==> src/rtl/corr_candidate_loader_pkg.sv <==
// Shared definitions for the candidate loader and the 16-way correlator.
package corr_candidate_loader_pkg;

    localparam int WIDTH    = 32;
    localparam int NUM_CAND = 16;
    localparam int IDX_W    = 4;
    localparam int CNT_W    = 5;

    // Word count at which the incoming word is the target rather than a candidate
    localparam logic [CNT_W-1:0] TARGET_COUNT = 5'd16;

    typedef enum logic [1:0] {
        ST_LOAD   = 2'd0,
        ST_SETTLE = 2'd1,
        ST_HOLD   = 2'd2
    } state_t;

endpackage

==> src/rtl/corr_candidate_loader.sv <==
// Serial loader that fills the correlator's candidate bank and target,
// waits for the registered best-match index and holds it until acknowledged.
// SETTLE must be at least 2 because the correlator registers its output.
module corr_candidate_loader
    import corr_candidate_loader_pkg::*;
#(
    parameter int SETTLE = 2
)
(
    input  logic                      Clock,
    input  logic                      Reset,
    input  logic                      Clear,
    input  logic [WIDTH-1:0]          In_Data,
    input  logic                      In_Valid,
    output logic                      In_Ready,
    output logic [NUM_CAND*WIDTH-1:0] Cand_Flat,
    output logic [WIDTH-1:0]          Target_Num,
    output logic                      Bank_Valid,
    input  logic [IDX_W-1:0]          Corr_Index,
    output logic [IDX_W-1:0]          Result_Index,
    output logic                      Result_Valid,
    input  logic                      Result_Ack
);

    localparam int SET_W = $clog2(SETTLE) + 1;
    localparam logic [SET_W-1:0] SETTLE_LAST = SET_W'(SETTLE - 1);

    state_t                      state_q, state_d;
    logic [CNT_W-1:0]            count_q, count_d;
    logic [SET_W-1:0]            settle_cnt_q, settle_cnt_d;
    logic [NUM_CAND*WIDTH-1:0]   cand_q, cand_d;
    logic [WIDTH-1:0]            target_q, target_d;
    logic                        bank_valid_q, bank_valid_d;
    logic [IDX_W-1:0]            result_index_q, result_index_d;
    logic                        result_valid_q, result_valid_d;
    logic                        in_ready;
    logic                        accept;
    logic [NUM_CAND-1:0]         slot_we;

    // Next-state, counters, decoded slot writes and result capture
    always_comb begin
        state_d        = state_q;
        count_d        = count_q;
        settle_cnt_d   = settle_cnt_q;
        cand_d         = cand_q;
        target_d       = target_q;
        bank_valid_d   = bank_valid_q;
        result_index_d = result_index_q;
        result_valid_d = result_valid_q;
        in_ready       = (state_q == ST_LOAD);
        accept         = in_ready && In_Valid && !Clear;
        slot_we        = '0;

        for (int k = 0; k < NUM_CAND; k++) begin
            slot_we[k] = accept && (count_q == CNT_W'(k));
            if (slot_we[k]) begin
                cand_d[WIDTH*k +: WIDTH] = In_Data;
            end
        end

        if (Clear) begin
            state_d        = ST_LOAD;
            count_d        = '0;
            settle_cnt_d   = '0;
            bank_valid_d   = 1'b0;
            result_valid_d = 1'b0;
        end else begin
            case (state_q)
                ST_LOAD: begin
                    if (accept) begin
                        if (count_q == TARGET_COUNT) begin
                            target_d     = In_Data;
                            bank_valid_d = 1'b1;
                            settle_cnt_d = '0;
                            state_d      = ST_SETTLE;
                        end else begin
                            count_d = count_q + 1'b1;
                        end
                    end
                end
                ST_SETTLE: begin
                    if (settle_cnt_q == SETTLE_LAST) begin
                        result_index_d = Corr_Index;
                        result_valid_d = 1'b1;
                        state_d        = ST_HOLD;
                    end else begin
                        settle_cnt_d = settle_cnt_q + 1'b1;
                    end
                end
                ST_HOLD: begin
                    if (Result_Ack) begin
                        state_d        = ST_LOAD;
                        count_d        = '0;
                        bank_valid_d   = 1'b0;
                        result_valid_d = 1'b0;
                    end
                end
                default: begin
                    state_d = ST_LOAD;
                    count_d = '0;
                end
            endcase
        end
    end

    // State and datapath registers with asynchronous reset
    always_ff @(posedge Clock or posedge Reset) begin
        if (Reset) begin
            state_q        <= ST_LOAD;
            count_q        <= '0;
            settle_cnt_q   <= '0;
            cand_q         <= '0;
            target_q       <= '0;
            bank_valid_q   <= 1'b0;
            result_index_q <= '0;
            result_valid_q <= 1'b0;
        end else begin
            state_q        <= state_d;
            count_q        <= count_d;
            settle_cnt_q   <= settle_cnt_d;
            cand_q         <= cand_d;
            target_q       <= target_d;
            bank_valid_q   <= bank_valid_d;
            result_index_q <= result_index_d;
            result_valid_q <= result_valid_d;
        end
    end

    assign In_Ready     = in_ready;
    assign Cand_Flat    = cand_q;
    assign Target_Num   = target_q;
    assign Bank_Valid   = bank_valid_q;
    assign Result_Index = result_index_q;
    assign Result_Valid = result_valid_q;

endmodule

==> config.mk <==
export PLATFORM = ihp-sg13g2
export DESIGN_NAME = corr_candidate_loader
export DESIGN_NICKNAME = d
export VERILOG_FILES = /design/src/rtl/corr_candidate_loader_pkg.sv /design/src/rtl/corr_candidate_loader.sv
export SDC_FILE = /design/constraint.sdc
export NUM_CORES = 1
export LEC_CHECK = 0
export BUFFER_PORTS_ARGS = -buffer_cell sg13g2_buf_2
export CAP_MARGIN = 20
export CORE_ASPECT_RATIO = 1.75
export CORE_MARGIN = 17
export CORE_UTILIZATION = 45
export DETAILED_ROUTE_END_ITERATION = 7
export PLACE_DENSITY_LB_ADDON = 0.15
export SLEW_MARGIN = 40
export SYNTH_ARGS = -nofsm -noshare
export SYNTH_HDL_FRONTEND = slang
export SYNTH_SLANG_ARGS = --single-unit
==> constraint.sdc <==
create_clock -name Clock -period 15.5 [get_ports Clock]
set_clock_uncertainty 0.2 [all_clocks]
set_input_delay 1.55 -clock Clock [delete_from_list [all_inputs] [get_ports Clock]]
set_output_delay 1.55 -clock Clock [all_outputs]
set_load 0.02 [all_outputs]
; ---- Yosys cells after proc, flatten, opt, wreduce, memory -nomap -nowiden
; Cells that the tools add are included.
[classes]
reduce_logical = 31
addsub = 2
mul = 0
n_bitwise = 1
mux = 24
shifts = 0
div_mod_pow = 0
magnitude_cmp = 0
n_eq_ne = 26
[ops]
columns = operator, count
row1 = $eq A5 B4 Y1 const B, 8
row2 = $eq A5 B3 Y1 const B, 4
row3 = $mux W5, 4
row4 = $reduce_and A4 Y1, 5
row5 = $logic_and A1 B1 Y1, 18
row6 = $mux W2, 9
row7 = $pmux W5 S3, 1
row8 = $ne A3 B3 Y1 const B, 4
row9 = $eq A5 B2 Y1 const B, 2
row10 = $reduce_bool A3 Y1, 3
row11 = $mux W1, 6
row12 = $ne A3 B2 Y1 const B, 2
row13 = $pmux W2 S3, 1
row14 = $reduce_and A3 Y1, 2
row15 = $add A5 B1 Y5 const B, 1
row16 = $eq A5 B1 Y1 const B, 1
row17 = $eq A5 B5 Y1 const B, 1
row18 = $logic_not A5 Y1, 1
row19 = $eq A2 B1 Y1 const B, 2
row20 = $pmux W1 S2, 2
row21 = $pmux W2 S2, 1
row22 = $add A2 B1 Y2 const B, 1
row23 = $eq A2 B2 Y1 const B, 1
row24 = $logic_not A2 Y1, 1
row25 = 3 further kinds, 3
[word_totals]
memories = 0
reg_bits = 559
latchBits = 0
word_cells = 107
ram_bits = 0
out_inout_bits = 551
rom_bits = 0
inputBits = 41

; ---- Depth between registers and ports, before layout
; Gate-level depths: netlist of run 1.
[logic_depth]
ltp_word = 6
depth_mapped = 9
ltp_nobuf = 5

; ---- Least setup slack after synthesis of run 1
; No wires, ideal clock.
[synth_path]
kind = input-to-reg
startpoint = input Clear
endpoint = register cand_q[384] (netlist: Cand_Flat[384])
arrival_ns = 2.427
stages = 8
t_required_ns = 15.178
setup_ns = 0.122
slack_ns = 12.751
path_buffers = 4
path_cell_list = buf_4 > nand2b_1 > buf_4 > nor4_2 > and2_1 > buf_2 > buf_8 > mux2_1
[synth_between]
elab_chain_len = 3
[synth_rtl]
columns = item, line
row1 = from (decl), corr_candidate_loader.sv:12  ; input logic Clear,
row2 = $logic_not A1 Y1, corr_candidate_loader.sv:51  ; accept = in_ready && In_Valid && !Clear;
row3 = $logic_and A1 B1 Y1, corr_candidate_loader.sv:51
row4 = $logic_and A1 B1 Y1, corr_candidate_loader.sv:55  ; slot_we[k] = accept && (count_q == CNT_W'(k));
row5 = to (signal assigned), corr_candidate_loader.sv:121  ; cand_q <= cand_d;
row6 = to (decl), corr_candidate_loader.sv:31  ; logic [NUM_CAND*WIDTH-1:0] cand_q, cand_d;
; No other way between the ends.
; A chain may end at the register's enable or synchronous reset.

==> summary.txt, run 1 <==
Run status
  – Status: finished with violations
  – Failing checks: max-fanout violations

Setup path
  – CP Buf/Inv Count: 10
  – Crit-path max FO: 8
  – CP endpoint kind: async pin
  – Cell repeated most along the worst path: buf_1
  – Max stage delay on crit path: 0.24 ns
  – CP startpoint: Reset
  – CP arrival: 3.48 ns
  – Crit path launch type: input port
  – FF-to-FF Start: state_q[1]$_DFFE_PP0P_
  – CP required: 15.44 ns
  – CP max-delay cell: buf_1
  – Setup CP Type: input port to async pin
  – Worst path cell trace: buf_2 > inv_1 > buf_1 > buf_1 > buf_1 > buf_1 > buf_1 > buf_1 > buf_1 > buf_1
  – Delay-heaviest family, CP: buffers and inverters

Finish
  – Design area: 49700 sq um
  – Storage element area: about 27000 sq um
  – Layout area overhead: 24.8%
  – Share of cells above drive strength 1: 0.330
  – Fin nets: 2158
  – Fillers: about 4200
  – Area of the multi-input gates: ~11000 sq um

CTS
  – Clock Path Buffers: 3
  – CTS H-Tree Depth: 4
  – CTS Hold Bufs: 0
  – Root buffer cell: buf_16
  – CTS Buf Count: 87
  – Post-CTS resize count: 0
  – CTS clock-pin slew for the worst setup and hold paths: ~0.02 ns
  – Setup Buffers After CTS: 0
  – Worst-Skew Late Latency: 0.32 ns
  – CTS Sinks: 559
  – CTS tree: built

Floorplan
  – Die Width: about 260 um
  – # rows: 103
  – Die Area: ~110000 sq um
  – I/O Pins: 592
  – Core footprint: 87500 sq um
  – # Taps: 0
  – Initial core utilization: 0.456
  – Die Y: 428 um

Min path
  – Hold_sp: Cand_Flat[134]$_DFFE_PP0P_
  – Worst Hold Class: flip-flop to flip-flop

Detailed routing
  – Initial DRC Count: 576
  – # DRC: 0
  – WL final: between 90000 and 100000 um
  – Initial DRT Pass Iterations: 4
  – Avg WL per Cell: 46.6 um
  – Vias per std cell: 6.29
  – Detailed-route via count: 13400
  – Final ANT Viol Nets: 0

Timing
  – Max Fclk: 282 MHz
  – RSZ-0062 raised after global routing: no
  – Final period util: 0.228
  – Final setup viols: 0
  – Final WS setup: 11.96 ns
  – Pins Over Slew Limit: 0
  – Fin. Hold Viols: 0
  – Pins over their fanout limit: 1
  – Max transition margin: 0.771
  – Fin Hold WS: ~0.11 ns
  – Setup TNS: 0 ns
  – Worst Max-Slew Pin Slew: 0.573 ns
  – Final min period: about 3.5 ns

Synth
  – Top post-synthesis cells by count: dfrbpq_1 (559), mux2_1 (548), buf_1 (64)
  – Gate Count Post-Synth: 1340
  – Xor and xnor area share after synthesis: 0
  – Syn nets: 1381
  – Mapped Area: 39900 sq um
  – YS warnings: 1
  – Largest family of logic cells by synthesized area: multiplexers
  – Syn_area_per_cell: 29.7 sq um
  – Area share of the largest cell type after synthesis: 0.687
  – Yosys reg bits: between 500 and 600
  – Dominant cell type by area after synthesis: dfrbpq_1
  – Top FF cell, synth: dfrbpq_1
  – Compound-cell area share of the yosys netlist: 0.00496
  – Sequential share of the synthesized area: 0.687
  – Yosys cell types: 27
  – Count leader, synth: dfrbpq_1
  – Simple-gate portion of the synthesized area: 0.0178
  – Area contributors post-synth: dfrbpq_1 (69%), mux2_1 (25%), buf_1 (1.2%)
  – Mux cell area share after synthesis: 0.249

Power
  – P_leak: 2790 nW
  – Peak VDD IR: 1320 uV
  – PwrDens: 75.8 nW/um^2

Placement
  – Port bufs: 591
  – Placed wire-length estimate: 79100 um
  – Pre-CTS worst setup slack: 11.64 ns
  – Final GP Congestion: 0.610
  – Placed inst area: approximately 45000 sq um

Global routing
  – Vias in the first global route: 15100
  – Initial antenna violation count: 0
  – First-pass GRT wire length: 138000 um
  – Pin count of the biggest net entering global routing: 17
  – GRT overflow: 0
  – All-Layer GR Usage: 0.113

Job
  – Max-cap violations: 0
[per-layer routing]
metal   share of wire  routed length, um  track usage
Metal5              0                  0            0
Metal4          0.011               1060     0.000341
Metal3           0.49              48900        0.198
Metal2           0.50              49200        0.259
[stage by stage]
stage          total power, W  instances  utilization
6_report              0.00377       2127        0.569
5_1_grt               0.00385       2126        0.569
4_1_cts               0.00378       2126        0.569
3_5_place_dp          0.00244       2028        0.518
3_3_place_gp          0.00244       2028        0.518
2_1_floorplan         0.00235       1340            -
[cell usage in the layout (no fill, tap or decap), types with 5 or more instances in the layout]
cell type,synthesis,routed
buf_16,3,97
nor2b_1,7,7
nand2b_1,10,10
mux2_1,548,548
nand2_1,10,10
nor3_1,5,5
dfrbpq_1,559,559
nor4_2,6,6
nor2_1,6,6
nand2_2,7,7
a21oi_1,7,7
o21ai_1,8,8
nand3_1,5,5
buf_1,64,232
inv_1,9,10
buf_2,31,591
[sequential cells by signal (all words and copies together), names as in the netlist]
name          count
Bank_Valid        1
Result_Index      4
Result_Valid      1
Cand_Flat       512
count_q           5
Target_Num       32
state_q           2
settle_cnt_q      2
[path summary, 6_finish.rpt]
kind                            depth (start not counted)  slack (ns)                    endpoint
worst max-delay path                                   10       11.96  Cand_Flat[411]$_DFFE_PP0P_
worst min-delay path                                    1        0.11  Cand_Flat[134]$_DFFE_PP0P_
worst max register to register                          7       13.08  Cand_Flat[338]$_DFFE_PP0P_
worst min register to register                          1        0.11  Cand_Flat[134]$_DFFE_PP0P_
max in group Clock                                      7       12.09  Cand_Flat[338]$_DFFE_PP0P_
min in group asynchronous                               2        1.33  Target_Num[26]$_DFFE_PP0P_
[power breakdown]
group          switching (W)  internal [W]  total, W
registers          0.0000448       0.00210   0.00214
logic               0.000164      0.000116  0.000280
clock network       0.000436      0.000908   0.00135
total               0.000645       0.00312   0.00377
[cell families (layout without fill, tap and decap cells)]
kind of cell    after synthesis  count (layout)
mux                         548             548
simple gates                 69              69
compound gates               20              20
flops                       559             559
buf+inv                     144             930
other cells                   0               1
[cell type report]
cell class | instances | share of cell area
flip-flops and latches | 559 | 0.551
multi-input cells | 637 | 0.218
repair buffers | 823 | 0.142
clock buffers | 97 | 0.0885
inverters | 9 | 0.000985
clock inverters | 1 | 0.000109
diodes | 1 | 0.000109
No activity file was read; power rests on OpenSTA's default activity.
==> inputs of run 2 (changes only) <==
==> constraint.sdc (replaced) <==
create_clock -name Clock -period 3.6 [get_ports Clock]
set_clock_uncertainty 0.2 [all_clocks]
set_input_delay 0.36 -clock Clock [delete_from_list [all_inputs] [get_ports Clock]]
set_output_delay 0.36 -clock Clock [all_outputs]
set_load 0.02 [all_outputs]
==> run 2 against run 1 <==
Net effect:
- the flow still finishes with violations (max-fanout violations)
- setup slack worse by 11 ns
- via count increased by 0.56%
- combinational power increased to 4.4 times the previous value
- cell area up 0.76%
- register-to-register slack worse by 12 ns
- global-route usage increased by 0.13 points
- power rose to 4.3 times the previous value
- die area unchanged
- non-clock buffer count up 28
- critical endpoint is now Cand_Flat[15]$_DFFE_PP0P_
==> summary.txt, run 2 (synthesis results as in run 1) <==
CTS
  – Clock Path Buffers: 3
  – Worst-Skew Late Latency: 0.32 ns
  – Post-CTS resize count: 0
  – CTS Sinks: approximately 560
  – CTS Buf Count: 87
  – Root buffer cell: buf_16
  – CTS clock-pin slew for the worst setup and hold paths: about 0.020 ns
  – CTS tree: built
  – CTS Hold Bufs: 14
  – Setup Buffers After CTS: 0
  – CTS H-Tree Depth: 4

Setup path
  – Crit path launch type: flip-flop
  – Crit-path max FO: 8
  – CP endpoint kind: flip-flop
  – CP arrival: 2.18 ns
  – CP required: 3.60 ns
  – Setup CP Type: flip-flop to flip-flop

Detailed routing
  – Vias per std cell: about 6.2
  – Initial DRT Pass Iterations: 4
  – Avg WL per Cell: roughly 46 um
  – Initial DRC Count: 652
  – WL final: 100000 um
  – # DRC: 0
  – Detailed-route via count: 13400
  – Final ANT Viol Nets: 0

Global routing
  – Vias in the first global route: 15100
  – All-Layer GR Usage: 0.115
  – First-pass GRT wire length: 139000 um
  – Pin count of the biggest net entering global routing: 17
  – Initial antenna violation count: 0
  – GRT overflow: 0

Timing
  – RSZ-0062 raised after global routing: no
  – Setup TNS: 0 ns
  – Worst Max-Slew Pin Slew: 0.423 ns
  – Max Fclk: about 460 MHz
  – Fin. Hold Viols: 0
  – Final WS setup: 1.42 ns
  – Max transition margin: 0.831
  – Final min period: 2.18 ns
  – Final period util: 0.606
  – Pins over their fanout limit: 1
  – Final setup viols: 0
  – Pins Over Slew Limit: 0

Min path
  – Worst Hold Class: input port to flip-flop

Finish
  – Commonest non-fill, non-tap cell in the layout: buf_2
  – Antenna cells: 0
  – Fillers: 4225
  – Final core occ: 0.573
  – Layout area overhead: 25.7%
  – Most frequent cells in the layout: buf_2 (596), dfrbpq_1 (559), mux2_1 (548)
  – Fin nets: 2186
  – Design area: approximately 50000 sq um
  – Share of cells above drive strength 1: 0.329
  – Max reg flops: a little over 500
  – Fin cells: 2154

Placement
  – Final GP Congestion: 0.617
  – Placed wire-length estimate: 79900 um
  – Port bufs: 591
  – Inst Count DP: a little over 2000
  – Pre-CTS worst setup slack: around 1.2 ns
  – Placed inst area: 45400 sq um

Power
  – PwrDens: 324 nW/um^2
  – Flop pwr share: 0.568
  – Sw frac: 0.171
  – Clock share of power: 0.357
  – P_leak: 2770 nW
  – Switching power: ~0.0028 W
  – Int Power: 0.0135 W
  – Peak VDD IR: 3740 uV
  – Combinational group share of total power: 0.075

Floorplan
  – Die Area: 111000 sq um
  – Die Width: 259 um
  – # rows: 103
  – Core footprint: 87500 sq um
  – Initial core utilization: 0.456
  – # Taps: 0
  – Die Y: 428 um
  – I/O Pins: 592

Job
  – Max-cap violations: 0

Run status
  – Status: finished with violations
  – Failing checks: max-fanout violations
-- run 2: cell count changes in the layout (fill, tap and decap cells not counted), sizes merged --
cell         delta
antennanp       -1
buf            +10
dlygate4sd3    +18
-- run 2: metal layers --
layer	routed length, um	GRT usage	share of wire
Metal2	50300	0.266	0.50
Metal4	1480	0.00182	0.015
Metal5	9	0	0.000090
Metal3	48200	0.196	0.48
-- run 2: through the flow --
step | hold WS (ns) | total power [W]
2_1_floorplan | 0.0929 | 0.00991
3_3_place_gp | 0.105 | 0.0105
3_5_place_dp | 0.109 | 0.0105
4_1_cts | 0.00201 | 0.0163
5_1_grt | 0.00474 | 0.0166
6_report | 0.0693 | 0.0162
-- run 2: worst max-delay path, stage by stage, from the launching register on --
cell and delay, ns:
dfrbpq_1 0.24, or2_1 0.17, buf_1 0.18, nor3_1 0.18, nand3_1 0.40, buf_1 0.29
buf_1 0.23, mux2_1 0.17
-- run 2: power by group through the flow --
stage          Combinational [W]  Clock (W)  Sequential [W]
2_1_floorplan           0.000369          0         0.00954
3_3_place_gp             0.00121          0         0.00928
3_5_place_dp             0.00123          0         0.00928
4_1_cts                  0.00123    0.00582         0.00922
5_1_grt                  0.00131    0.00604         0.00926
6_report                 0.00122    0.00580         0.00922
-- run 2: worst paths after layout --
check / from / to / slack, ns / cells after the start
max: state_q[0]$_DFFE_PP0P_ / Cand_Flat[15]$_DFFE_PP0P_ / 1.42 / 7
min: In_Data[0] / Cand_Flat[64]$_DFFE_PP0P_ / 0.07 / 2
max reg2reg: state_q[0]$_DFFE_PP0P_ / Cand_Flat[15]$_DFFE_PP0P_ / 1.42 / 7
min reg2reg: Cand_Flat[65]$_DFFE_PP0P_ / Cand_Flat[65]$_DFFE_PP0P_ / 0.11 / 1
max in group asynchronous: Reset / Cand_Flat[284]$_DFFE_PP0P_ / 2.00 / 6
min in group asynchronous: Reset / Cand_Flat[94]$_DFFE_PP0P_ / 0.26 / 3
-- run 2: cell type report --
| class | instances | area [sq um] | area share |
|---|---|---|---|
| multi-input cells | 637 | 10800 | 0.216 |
| flip-flops and latches | 559 | 27400 | 0.546 |
| inverters | 9 | 54.4 | 0.00109 |
| repair buffers | 851 | 7420 | 0.148 |
| clock buffers | 97 | 4400 | 0.0878 |
| clock inverters | 1 | 5.44 | 0.000109 |
